`src/rtl/imm_extend_pipe_if.sv`:
```
// Handshake bundle for imm_extend_pipe: request side (in_*) and result side (out_*).
// The slave modport is the unit itself; master is whoever drives requests and consumes results.
interface imm_extend_pipe_if #(
  parameter int IN_W    = 3,
  parameter int OUT_W   = 8,
  parameter int SHAMT_W = 3
) ();

  logic               in_valid;
  logic               in_ready;
  logic [IN_W-1:0]    in_data;
  logic [1:0]         in_mode;
  logic [SHAMT_W-1:0] in_shamt;

  logic               out_valid;
  logic               out_ready;
  logic [OUT_W-1:0]   out_data;
  logic               out_ovf;
  logic               out_neg;

  modport master (
    output in_valid, in_data, in_mode, in_shamt, out_ready,
    input  in_ready, out_valid, out_data, out_ovf, out_neg
  );

  modport slave (
    input  in_valid, in_data, in_mode, in_shamt, out_ready,
    output in_ready, out_valid, out_data, out_ovf, out_neg
  );

endinterface

```
`src/rtl/imm_extend_pipe.sv`:
```
// Immediate-extension unit: widens an IN_W-bit immediate to OUT_W bits in one of four modes
// and queues the results in a 2-entry in-order output buffer with valid/ready on both sides.
module imm_extend_pipe #(
  parameter int IN_W    = 3,
  parameter int OUT_W   = 8,
  parameter int SHAMT_W = 3
) (
  input logic              clk,
  input logic              rst,
  imm_extend_pipe_if.slave bus
);

  if (IN_W < 1 || IN_W > OUT_W) begin : g_bad_width
    $error("imm_extend_pipe: IN_W must satisfy 1 <= IN_W <= OUT_W");
  end

  typedef struct packed {
    logic [OUT_W-1:0] data;
    logic             ovf;
    logic             neg;
  } entry_t;

  typedef enum logic [1:0] {
    EMPTY = 2'd0,
    ONE   = 2'd1,
    FULL  = 2'd2
  } state_e;

  state_e           state_q, state_d;
  entry_t           head_q, head_d;
  entry_t           tail_q, tail_d;
  entry_t           new_entry;

  logic [OUT_W-1:0] s_ext;
  logic [OUT_W-1:0] shl_res;
  logic             shl_ovf;
  logic [OUT_W-1:0] res;
  logic             res_ovf;
  logic             push;
  logic             pop;

  // ---------------------------------------------------------------------------
  // Result computation (purely combinational from the request bus)
  // ---------------------------------------------------------------------------
  assign s_ext = OUT_W'($signed(bus.in_data));

  // Overflow means the shift lost significant bits: shifting back arithmetically
  // must reproduce the sign-extended operand.
  always_comb begin
    // NOTE: every variable gets a default before any branch so no latch is inferred.
    shl_res = '0;
    shl_ovf = 1'b0;
    if (32'(bus.in_shamt) >= OUT_W) begin
      shl_ovf = |s_ext;
    end else begin
      shl_res = s_ext << bus.in_shamt;
      shl_ovf = ($signed(shl_res) >>> bus.in_shamt) != $signed(s_ext);
    end
  end

  always_comb begin
    res     = '0;
    res_ovf = 1'b0;
    case (bus.in_mode)
      2'b00:   res = OUT_W'(bus.in_data);
      2'b01:   res = s_ext;
      2'b10: begin
        res     = shl_res;
        res_ovf = shl_ovf;
      end
      default: res = OUT_W'(bus.in_data) << (OUT_W - IN_W);
    endcase
  end

  assign new_entry = '{data: res, ovf: res_ovf, neg: res[OUT_W-1]};

  // ---------------------------------------------------------------------------
  // Output buffer: head register feeds the outputs directly, tail holds the
  // second entry. Head is left untouched when the last entry pops so the
  // outputs keep showing the most recently popped result.
  // ---------------------------------------------------------------------------
  assign push = bus.in_valid && bus.in_ready;
  assign pop  = bus.out_valid && bus.out_ready;

  always_comb begin
    state_d = state_q;
    head_d  = head_q;
    tail_d  = tail_q;
    case (state_q)
      EMPTY: begin
        if (push) begin
          head_d  = new_entry;
          state_d = ONE;
        end
      end
      ONE: begin
        if (push && pop) begin
          head_d = new_entry;
        end else if (push) begin
          tail_d  = new_entry;
          state_d = FULL;
        end else if (pop) begin
          state_d = EMPTY;
        end
      end
      FULL: begin
        if (pop) begin
          head_d  = tail_q;
          state_d = ONE;
        end
      end
      default: state_d = EMPTY;
    endcase
  end

  // NOTE: both buffer slots are reset as well; the outputs must read zero during reset.
  always_ff @(posedge clk or posedge rst) begin
    if (rst) begin
      // NOTE: sequential state uses non-blocking assignments so all flops update together.
      state_q <= EMPTY;
      head_q  <= '0;
      tail_q  <= '0;
    end else begin
      state_q <= state_d;
      head_q  <= head_d;
      tail_q  <= tail_d;
    end
  end

  // Ready depends only on buffer occupancy and reset, never on out_ready.
  assign bus.in_ready  = !rst && (state_q != FULL);
  assign bus.out_valid = (state_q != EMPTY);
  assign bus.out_data  = head_q.data;
  assign bus.out_ovf   = head_q.ovf;
  assign bus.out_neg   = head_q.neg;

endmodule

```
`src/flat_wrapper.sv`:
```
// flat-port wrapper written by rule: the top's interface ports become plain ports
module imm_extend_pipe_flat 
#(
  parameter int IN_W    = 3,
  parameter int OUT_W   = 8,
  parameter int SHAMT_W = 3
)
  (clk, rst, bus_in_valid, bus_in_data, bus_in_mode, bus_in_shamt, bus_out_ready, bus_in_ready, bus_out_valid, bus_out_data, bus_out_ovf, bus_out_neg);
  imm_extend_pipe_if #(.IN_W(IN_W), .OUT_W(OUT_W), .SHAMT_W(SHAMT_W)) bus_i ();
  input logic clk;
  input logic rst;
  input wire logic [$bits(bus_i.in_valid)-1:0] bus_in_valid;
  input wire logic [$bits(bus_i.in_data)-1:0] bus_in_data;
  input wire logic [$bits(bus_i.in_mode)-1:0] bus_in_mode;
  input wire logic [$bits(bus_i.in_shamt)-1:0] bus_in_shamt;
  input wire logic [$bits(bus_i.out_ready)-1:0] bus_out_ready;
  output wire logic [$bits(bus_i.in_ready)-1:0] bus_in_ready;
  output wire logic [$bits(bus_i.out_valid)-1:0] bus_out_valid;
  output wire logic [$bits(bus_i.out_data)-1:0] bus_out_data;
  output wire logic [$bits(bus_i.out_ovf)-1:0] bus_out_ovf;
  output wire logic [$bits(bus_i.out_neg)-1:0] bus_out_neg;
  assign bus_i.in_valid = bus_in_valid;
  assign bus_i.in_data = bus_in_data;
  assign bus_i.in_mode = bus_in_mode;
  assign bus_i.in_shamt = bus_in_shamt;
  assign bus_i.out_ready = bus_out_ready;
  assign bus_in_ready = bus_i.in_ready;
  assign bus_out_valid = bus_i.out_valid;
  assign bus_out_data = bus_i.out_data;
  assign bus_out_ovf = bus_i.out_ovf;
  assign bus_out_neg = bus_i.out_neg;
  imm_extend_pipe #(.IN_W(IN_W), .OUT_W(OUT_W), .SHAMT_W(SHAMT_W)) u_core (.clk(clk), .rst(rst), .bus(bus_i));
endmodule
```
`config.mk`:
```
export PLATFORM = ihp-sg13g2
export DESIGN_NAME = imm_extend_pipe_flat
export DESIGN_NICKNAME = d
export VERILOG_FILES = /design/src/rtl/imm_extend_pipe_if.sv /design/src/rtl/imm_extend_pipe.sv /design/src/flat_wrapper.sv
export SDC_FILE = /design/constraint.sdc
export NUM_CORES = 1
export LEC_CHECK = 0
export BUFFER_PORTS_ARGS = -buffer_cell sg13g2_buf_2
export CAP_MARGIN = 0
export CORE_MARGIN = 20
export CORE_UTILIZATION = 55
export DETAILED_ROUTE_END_ITERATION = 16
export HOLD_SLACK_MARGIN = 0.03
export PLACE_DENSITY = 0.81
export SLEW_MARGIN = 20
export SYNTH_ARGS = -nofsm -noshare
export SYNTH_HDL_FRONTEND = slang
export SYNTH_SLANG_ARGS = --single-unit
```
`constraint.sdc`:
```
create_clock -name clk -period 1.4 [get_ports clk]
set_input_delay 0.28 -clock clk [delete_from_list [all_inputs] [get_ports clk]]
set_output_delay 0.28 -clock clk [all_outputs]
set_load 0.05 [all_outputs]
```
==> results of run 1 <==
logic make-up (layout without fill, tap and decap cells):
| group | after synthesis | after routing | share of synthesized area [%] |
|---|---|---|---|
| AND/OR/NAND/NOR | 52 | 52 | 21.07 |
| AO/OA/AOI/OAI | 35 | 35 | 16.29 |
| flip-flops | 20 | 20 | 45.16 |
| buffers and inverters | 17 | 49 | 6.606 |
| multiplexers | 13 | 13 | 10.87 |
per-layer routing:
| layer | global-route usage (%) | up-vias | part of all wire (%) |
|---|---|---|---|
| Metal5 | 0 | - | 0.19 |
| Metal4 | 0 | 2 | 3.1 |
| Metal3 | 8.001 | 30 | 38 |
| Metal2 | 16.23 | 493 | 58 |
| Metal1 | - | 552 | - |
where the power goes:
group	total, uW	internal, uW	switching, uW
Clock	188	71.2	117
Sequential	1050	994	61.2
Combinational	449	164	284
Total	1690	1230	462
flip-flops by register name, summed over array words and instances (netlist names):
name,count
u_core.tail_q,9
u_core.bus.out_data,8
u_core.state_q,2
u_core.bus.out_ovf,1
metrics by stage:
step | total power, uW | instance area [sq um]
floorplan | 1376 | 2170
global placement | 1495 | 2388
detailed placement | 1520 | 2388
CTS | 1699 | 2433
global route | 1758 | 2433
finish | 1691 | 2433
worst register-to-register path, stage by stage, from the launching register on:
cell and delay [ns]:
dfrbpq_1 0.24, nor2b_2 0.20, a22oi_1 0.13, o21ai_1 0.10, buf_1 0.25, mux2_1 0.21
worst min path at each step:
stage / from / endpoint / cells after the start
after global routing: bus_out_ready / u_core.state_q[1] / 2
after global placement: u_core.tail_q[2] / u_core.tail_q[2] / 2
final: bus_out_ready / u_core.state_q[1] / 2
after CTS: bus_out_ready / u_core.state_q[1] / 2
after detailed placement: u_core.tail_q[7] / u_core.tail_q[7] / 2
after floorplan: u_core.tail_q[2] / u_core.tail_q[2] / 2
cell usage after synthesis (all sizes together):
library cell and count:
a21o 3, a21oi 14, a221oi 2, a22oi 8, and2 5, buf 7
dfrbpq 20, inv 10, mux2 13, nand2 6, nand2b 4, nand3 3
nand3b 1, nand4 2, nor2 17, nor2b 9, nor3 2, nor4 1
o21ai 8, or2 1, or3 1
final cells by class:
cell class	count	share of cell area, %
inverters	10	2.237
clock buffers	5	1.864
multi-input cells	100	43.03
repair buffers	34	12.60
flip-flops and latches	20	40.27
layout by cell type (no fill, tap or decap), drive strengths merged:
cell,count
a221oi,2
nand2,6
nand3,3
mux2,13
a21oi,14
buf,39
a22oi,8
nand2b,4
nand4,2
nor3,2
nor2,17
nand3b,1
inv,10
dfrbpq,20
a21o,3
nor2b,9
or2,1
and2,5
o21ai,8
nor4,1
or3,1
==> impl_metrics.yaml, run 1 <==
critical_path:
  cp.required_ns: 1.47
  max_stage_delay_ns: 0.25
  path_buf_inv: 1
  crit_cells: 5
  crit_path_end: "u_core.bus.out_data[2]"
  crit_fanout: 8
  critPathArrivalTime_ns: 1.31
  crit_start: "u_core.state_q[1]"
  rr_startpoint: "u_core.state_q[1]"
  worst-r2r-cell-count: 5
  r2r_slack_ns: 0.16
  critPathTopFamily: "buffers and inverters"
  r2r-end: "u_core.bus.out_data[2]"
  crit_path_cell_trace: "nor2b_2 -> a22oi_1 -> o21ai_1 -> buf_1 -> mux2_1"
  crit_path_end_kind: "flop"
  critPathLaunchType: "flop"
  cp_slowest_cell: "buf_1"
  path_class: "reg -> reg"
synthesis:
  ys_warn_count: 1
  yosysSeqAreaShare_pct: 45.16
  netlist_area_sq_um: 2170
  synth-seq-cells: 20
  syn_inst: 137
  syn-mean-instance-area_sq_um: 15.84
  synth_top_area_share_pct: 45.16
  netlist_top_cells_area: "dfrbpq_1, mux2_1, a21oi_1"
  synth.distinct_cells: 25
  yosysTopAreaCell: "dfrbpq_1"
  synth_fp_nets: 149
die:
  die_area_sq_um: 10570
  initial_core_util_pct: 61.33
  die_h_um: 102.8
  core-area_sq_um: 3538
  fp-row-count: 15
  ios: 24
  die-width_um: 102.8
  num_tap_cells: 0
grt:
  antenna_found_initial: 0
  grt_pass1_vias: 1102
  grt_max_degree: 9
  grt_pass1_wl_um: 6768
  grt.total_usage_pct: 5.781
  grt_overflow_total: 0
cells_and_area:
  layoutNonFillerInstCount: 169
  area_delta_synth_final_pct: 12.12
  finalNetCount: 183
  seq_area_sq_um: 979.8
  diodes: 0
  multi_input_area_sq_um: 1047
  drive_gt1_share_pct: 19.53
  final_core_util_pct: 68.77
  n_fill_cell: 198
sta:
  holdWs_ns: 0.2802
  rsz0062_at_grt: "no"
  worst_pin_slew_ns: 0.2370
  worst_slack_ns: 0.1560
  skew_ns: 0.004869
  max_freq_mhz: 803.9
  finalCritPeriodShare_pct: 88.85
  drv_slew: 0
  drv_fanout: 0
  setup_viol: 0
  layout_min_cycle_time_ns: 1.244
  max-slew-margin-rel_pct: 90.55
  finalHoldViolCount: 0
  setup_tns_ns: 0
place:
  gp_congestion: 0.4922
  place_ws_ns: 0.1155
  io_buffer_count: 23
  dp.final_hpwl_um: 3475
  place_inst: 164
hold_path:
  hold_class: "in -> reg"
power:
  ir_drop_uv: 6662
  p_leak_uw: 0.07841
  power.density_nw_per_um2: 695.1
clock_tree:
  cts.sinks: 20
  clockBufferDepth: 2
  clk_pin_slew_worst_paths_ns: 0.06
  cts.htree.levels: 2
  cts_resized: 0
  cts-buffers-inserted: 5
  clockRootBuffer: "buf_2"
  cts_tree: "done"
  cts_hold_buf: 0
  clk_latency_ns: 0.19
  cts_setup_buffers: 0
route:
  dr.pass1.iters: 4
  vias_per_cell: 6.373
  drtIter0Drc: 48
  wl_metal4_um: 132
  vias: 1077
  wl_metal2_um: 2486
  ant_nets: 0
  wire_per_inst_um: 25.24
  drt_wl_total_um: 4265
  dr_wl_metal3_um: 1638
  drc: 0
run_status:
  outcome: "finished, final reports clean"
job:
  drv_cap: 0
No activity file was read; power rests on OpenSTA's default activity.
==> inputs of run 2 (changes only) <==
Clock period 1.4 ns to 1.18 ns, I/O delays scaled along.
==> run 2 against run 1 <==
Against the previous run:
- power increased by 19%
- count of clock-buffer cells in the layout unchanged
- sequential share of layout area decreased by 0.42 points
- design area increased by 1.0%
- critical path depth decreased by 1
- register-to-register slack about the same
- die area unchanged
- combinational power increased by 20%
==> impl_metrics.yaml, run 2 (synthesis results as in run 1) <==
run_status:
  outcome: "finished, final reports clean"
die:
  ios: 24
  die_area_sq_um: 10570
  die_h_um: 102.8
  fp-row-count: 15
  initial_core_util_pct: 61.33
  die-width_um: 102.8
  num_tap_cells: 0
  core-area_sq_um: 3538
sta:
  holdWs_ns: 0.2336
  setup_tns_ns: 0
  drv_fanout: 0
  setup_viol: 0
  worst_slack_ns: 0.1395
  max-slew-margin-rel_pct: 90.99
  max_freq_mhz: 961.0
  finalHoldViolCount: 0
  rsz0062_at_grt: "no"
  worst_pin_slew_ns: 0.2258
  layout_min_cycle_time_ns: 1.041
  finalCritPeriodShare_pct: 88.18
  drv_slew: 0
  skew_ns: 0.004915
power:
  switching_share_pct: 27.03
  power.density_nw_per_um2: 815.5
  power_frac_seq_pct: 62.1
  p_leak_uw: 0.08025
  power.internal_uw: 1463
  p_total_uw: 2005
  switchingPower_uw: 542.0
  ir_drop_uv: 8671
  pwr-share-clk_pct: 11.1
  combinationalPowerShare_pct: 26.8
cells_and_area:
  area_delta_synth_final_pct: 13.29
  largest_register_ffs: 9
  multi_input_area_sq_um: 1047
  diodes: 0
  n_fill_cell: 176
  finalNetCount: 187
  layout_commonest_cell: "buf_2"
  final_core_util_pct: 69.49
  largest_register: "u_core.tail_q"
  drive_gt1_share_pct: 20.81
  most-common-layout-cells: "buf_2, dfrbpq_1, nor2_1"
  seq_area_sq_um: 979.8
route:
  drt_wl_total_um: 4149
  dr_wl_metal3_um: 1610
  dr.pass1.iters: 4
  wl_metal4_um: 253
  ant_nets: 0
  drtIter0Drc: 68
  vias: 1104
  vias_per_cell: 6.382
  wire_per_inst_um: 23.98
  drc: 0
  wl_metal2_um: 2285
place:
  gp_congestion: 0.4813
  dp.final_hpwl_um: 3334
  io_buffer_count: 23
  place_ws_ns: 0.007848
clock_tree:
  clockRootBuffer: "buf_2"
  cts.htree.levels: 2
  cts-buffers-inserted: 5
  clk_latency_ns: 0.19
  cts_tree: "done"
  cts.sinks: 20
  clockBufferDepth: 2
  clk_pin_slew_worst_paths_ns: 0.05
critical_path:
  path_class: "reg -> out"
  critPathLaunchType: "flop"
  crit_path_end_kind: "output port"
  max_stage_delay_ns: 0.24
  crit_fanout: 6
  cp.required_ns: 0.94
  path_buf_inv: 2
  critPathTopFamily: "flip-flops"
  crit_path_cell_trace: "nor2b_2 -> buf_1 -> nor2_1 -> buf_2"
  critPathArrivalTime_ns: 0.80
  cp_slowest_cell: "dfrbpq_1"
grt:
  grt_overflow_total: 0
  antenna_found_initial: 0
  grt.total_usage_pct: 5.801
  grt_max_degree: 9
  grt_pass1_vias: 1073
  grt_pass1_wl_um: 6768
job:
  drv_cap: 0
hold_path:
  hold_class: "in -> reg"
## run 2: cell types whose count changed in the layout (fill, tap and decap cells not counted)
cell,change
buf_1,+1
buf_2,+3
buf_4,+1
buf_8,-1
## run 2: area by class of cell
type                            count  area share [%]
Clock buffer                        5           1.845
Inverter                           10           2.214
Multi-Input combinational cell    100           42.58
Sequential cell                    20           39.85
Timing Repair Buffer               38           13.51
## run 2: metal layers
layer / part of all wire, % / GRT usage [%] / up-vias
Metal5: 0 / 0 / -
Metal4: 6.1 / 0.3201 / 0
Metal3: 39 / 8.001 / 46
Metal2: 55 / 16.00 / 496
Metal1: - / - / 562
## run 2: power by group through the flow
stage / Clock, uW / Sequential [uW] / Combinational, uW
floorplan: 0 / 1380 / 250
global placement: 0 / 1250 / 525
detailed placement: 0 / 1260 / 539
CTS: 228 / 1250 / 544
global route: 248 / 1260 / 584
finish: 222 / 1240 / 538
## run 2: repair_timing
item                       4_1_cts  5_1_grt
setup endpoints to repair        0        3
hold buffers                     0        0
resized for setup                0        0
setup buffers                    0        2
## run 2: worst paths after layout
path,startpoint,endpoint,slack [ns],cells after the start
max,u_core.state_q[1],bus_in_ready,0.14,4
min,bus_out_ready,u_core.state_q[1],0.23,2
max reg2reg,u_core.state_q[1],u_core.bus.out_data[1],0.15,5
min reg2reg,u_core.bus.out_data[0],u_core.bus.out_data[0],0.32,2
max in group asynchronous,rst,u_core.bus.out_data[2],0.57,3
min in group asynchronous,rst,u_core.bus.out_data[4],0.40,2
## run 2: through the flow
stage	std cells	cell area, sq um
2_1_floorplan	137	2170
3_3_place_gp	166	2399
3_5_place_dp	166	2399
4_1_cts	171	2444
5_1_grt	173	2459
6_report	173	2459
==> inputs of run 3 (changes only) <==
Settings changed: ABC_AREA from default to 1.
==> run 3 against run 2 <==
Against the previous run:
- flip-flop and latch count is the same
- register-to-register slack lost 0.09 ns
- clock power is essentially flat
- hold slack lost 0.051 ns
- count of clock-buffer cells in the layout is the same
- via count grew 4.3%
- synthesized area shrank 0.59%
- wire length shrank 0.46%
- sequential share of layout area shrank 0.47 points
- clock skew grew 0.0017 ns
- first-iteration DRC count shrank 38%
- largest power group unchanged
==> impl_metrics.yaml, run 3 <==
critical_path:
  critPathLaunchType: "flop"
  r2r_slack_ns: 0.06
  cp.required_ns: 1.25
  crit_path_cell_trace: "inv_1 -> nor2_2 -> nor3_2 -> nand2_2 -> nor2_2 -> buf_1 -> mux2_1"
  rr_startpoint: "u_core.state_q[1]"
  path_class: "reg -> reg"
  critPathArrivalTime_ns: 1.19
  r2r-end: "u_core.tail_q[7]"
  worst-r2r-cell-count: 7
  max_stage_delay_ns: 0.22
  crit_top_cell: "nor2_2"
  crit_fanout: 5
  cp_slowest_cell: "dfrbpq_1"
  crit_path_end_kind: "flop"
sta:
  setup_tns_ns: 0
  finalCritPeriodShare_pct: 94.90
  skew_ns: 0.006650
  worst_pin_slew_ns: 0.2151
  drv_slew: 0
  max_freq_mhz: 893.0
  layout_min_cycle_time_ns: 1.120
  max-slew-margin-rel_pct: 91.42
  finalHoldViolCount: 0
  setup_viol: 0
  drv_fanout: 0
synthesis:
  synth.distinct_cells: 22
  yosysTopAreaCell: "dfrbpq_1"
  netlist_top_cells_count: "nand2_1, dfrbpq_1, inv_1"
  netlist_top_cells_area: "dfrbpq_1, nand2_1, a21oi_1"
  syn-mean-instance-area_sq_um: 13.48
  synth_top_area_share_pct: 45.42
  yosysMostFrequentCell: "nand2_1"
  synth-seq-cells: 20
  synth_fp_nets: 172
  ys_warn_count: 1
  yosys_most_used_dff: "dfrbpq_1"
  yosysSeqAreaShare_pct: 45.42
  netlist_area_sq_um: 2157
  syn_inst: 160
route:
  drt_wl_total_um: 4130
  ant_nets: 0
  dr.pass1.iters: 4
  drtIter0Drc: 42
  vias_per_cell: 5.789
  wire_per_inst_um: 20.75
  vias: 1152
  drc: 0
cells_and_area:
  n_fill_cell: 168
  most-common-layout-cells: "nand2_1, buf_2, dfrbpq_1"
  drive_gt1_share_pct: 20.10
  area_delta_synth_final_pct: 15.31
  largest_register: "u_core.tail_q"
  layout_commonest_cell: "nand2_1"
  diodes: 0
  fin_area_sq_um: 2488
  largest_register_ffs: 9
  finalNetCount: 213
power:
  power.density_nw_per_um2: 969.6
  ir_drop_uv: 4966
  p_leak_uw: 0.07954
clock_tree:
  cts_hold_buf: 0
  clk_latency_ns: 0.19
  cts.sinks: 20
  cts_tree: "done"
  clockBufferDepth: 2
  clockRootBuffer: "buf_2"
  cts-buffers-inserted: 5
  clk_pin_slew_worst_paths_ns: 0.06
  cts.htree.levels: 2
die:
  fp-row-count: 15
  initial_core_util_pct: 60.97
  core-area_sq_um: 3538
  die-width_um: 102.6
  die_h_um: 102.6
  num_tap_cells: 0
  die_area_sq_um: 10530
  ios: 24
place:
  io_buffer_count: 23
  placed_area_sq_um: 2380
  gp_congestion: 0.5059
  dp.final_hpwl_um: 3201
hold_path:
  hp-start: "bus_out_ready"
  hold_end: "u_core.state_q[1]"
  hold_class: "in -> reg"
  whs_path_depth: 2
grt:
  grt.total_usage_pct: 5.458
  grt_max_degree: 9
  antenna_found_initial: 0
  grt_pass1_vias: 1117
  grt_overflow_total: 0
  grt_pass1_wl_um: 6436
job:
  drv_cap: 0
run_status:
  outcome: "finished, final reports clean"
run 3: what timing repair did:
action / 4_1_cts / 5_1_grt
setup endpoints to repair: 0 / 13
hold endpoints to repair: 0 / 0
gates resized for setup: 0 / 5
setup buffers: 0 / 7
run 3: how the worst max path moves through the flow:
stage | start | endpoint | slack, ns | depth (start not counted)
2_1_floorplan | u_core.state_q[1] | u_core.bus.out_data[4] | 0.20 | 8
3_3_place_gp | bus_in_valid | u_core.tail_q[8] | 0.07 | 8
3_5_place_dp | bus_in_valid | u_core.tail_q[9] | 0.004 | 8
4_1_cts | u_core.state_q[1] | u_core.tail_q[9] | 0.02 | 8
5_1_grt | u_core.state_q[1] | u_core.bus.out_data[0] | -0.02 | 8
6_report | u_core.state_q[1] | u_core.tail_q[7] | 0.06 | 7
run 3: cell type report:
class | instances | area [sq um] | area share (%)
multi-input cells | 117 | 1020 | 40.99
flip-flops and latches | 20 | 979.8 | 39.39
clock buffers | 5 | 45.36 | 1.823
inverters | 19 | 108.9 | 4.376
repair buffers | 38 | 333.9 | 13.42
run 3: metrics by stage:
stage                     total power [uW]  cells  hold slack, ns  util (%)  setup slack (ns)
final                                 2412    199          0.1825     70.31           0.06016
after floorplan                       1953    160          0.2795         -            0.2034
after global placement                2161    187          0.2780     67.28           0.07254
after CTS                             2404    192          0.1805     68.56           0.01763
after global routing                  2518    199          0.1788     70.31          -0.02144
after detailed placement              2189    187          0.2843     67.28          0.004447
run 3: cell families (layout without fill, tap and decap cells):
group                  count (synthesis)  count (layout)  synth area share (%)
DFF                                   20              20                 45.42
buffers and inverters                 23              62                 7.317
AOI/OAI and AO/OA                     34              34                 14.88
and+or+nand+nor                       80              80                 29.86
muxes                                  3               3                 2.523
run 3: critical path, delay by kind of cell, from the launching register on:
family / cells / cell delay, ns
muxes: 1 / 0.18
and+or+nand+nor: 4 / 0.42
DFF: 1 / 0.22
buffers and inverters: 2 / 0.19
run 3: report_power, final:
part / internal, uW / switching, uW
logic: 252 / 535
registers: 1310 / 92.4
clock network: 84.5 / 140
run 3: metal layers:
metal / vias up / GRT usage, % / wire [um]
Metal1: 610 / - / -
Metal2: 513 / 14.17 / 2211
Metal3: 29 / 8.410 / 1827
Metal4: 0 / 0 / 90
Metal5: - / 0 / 0
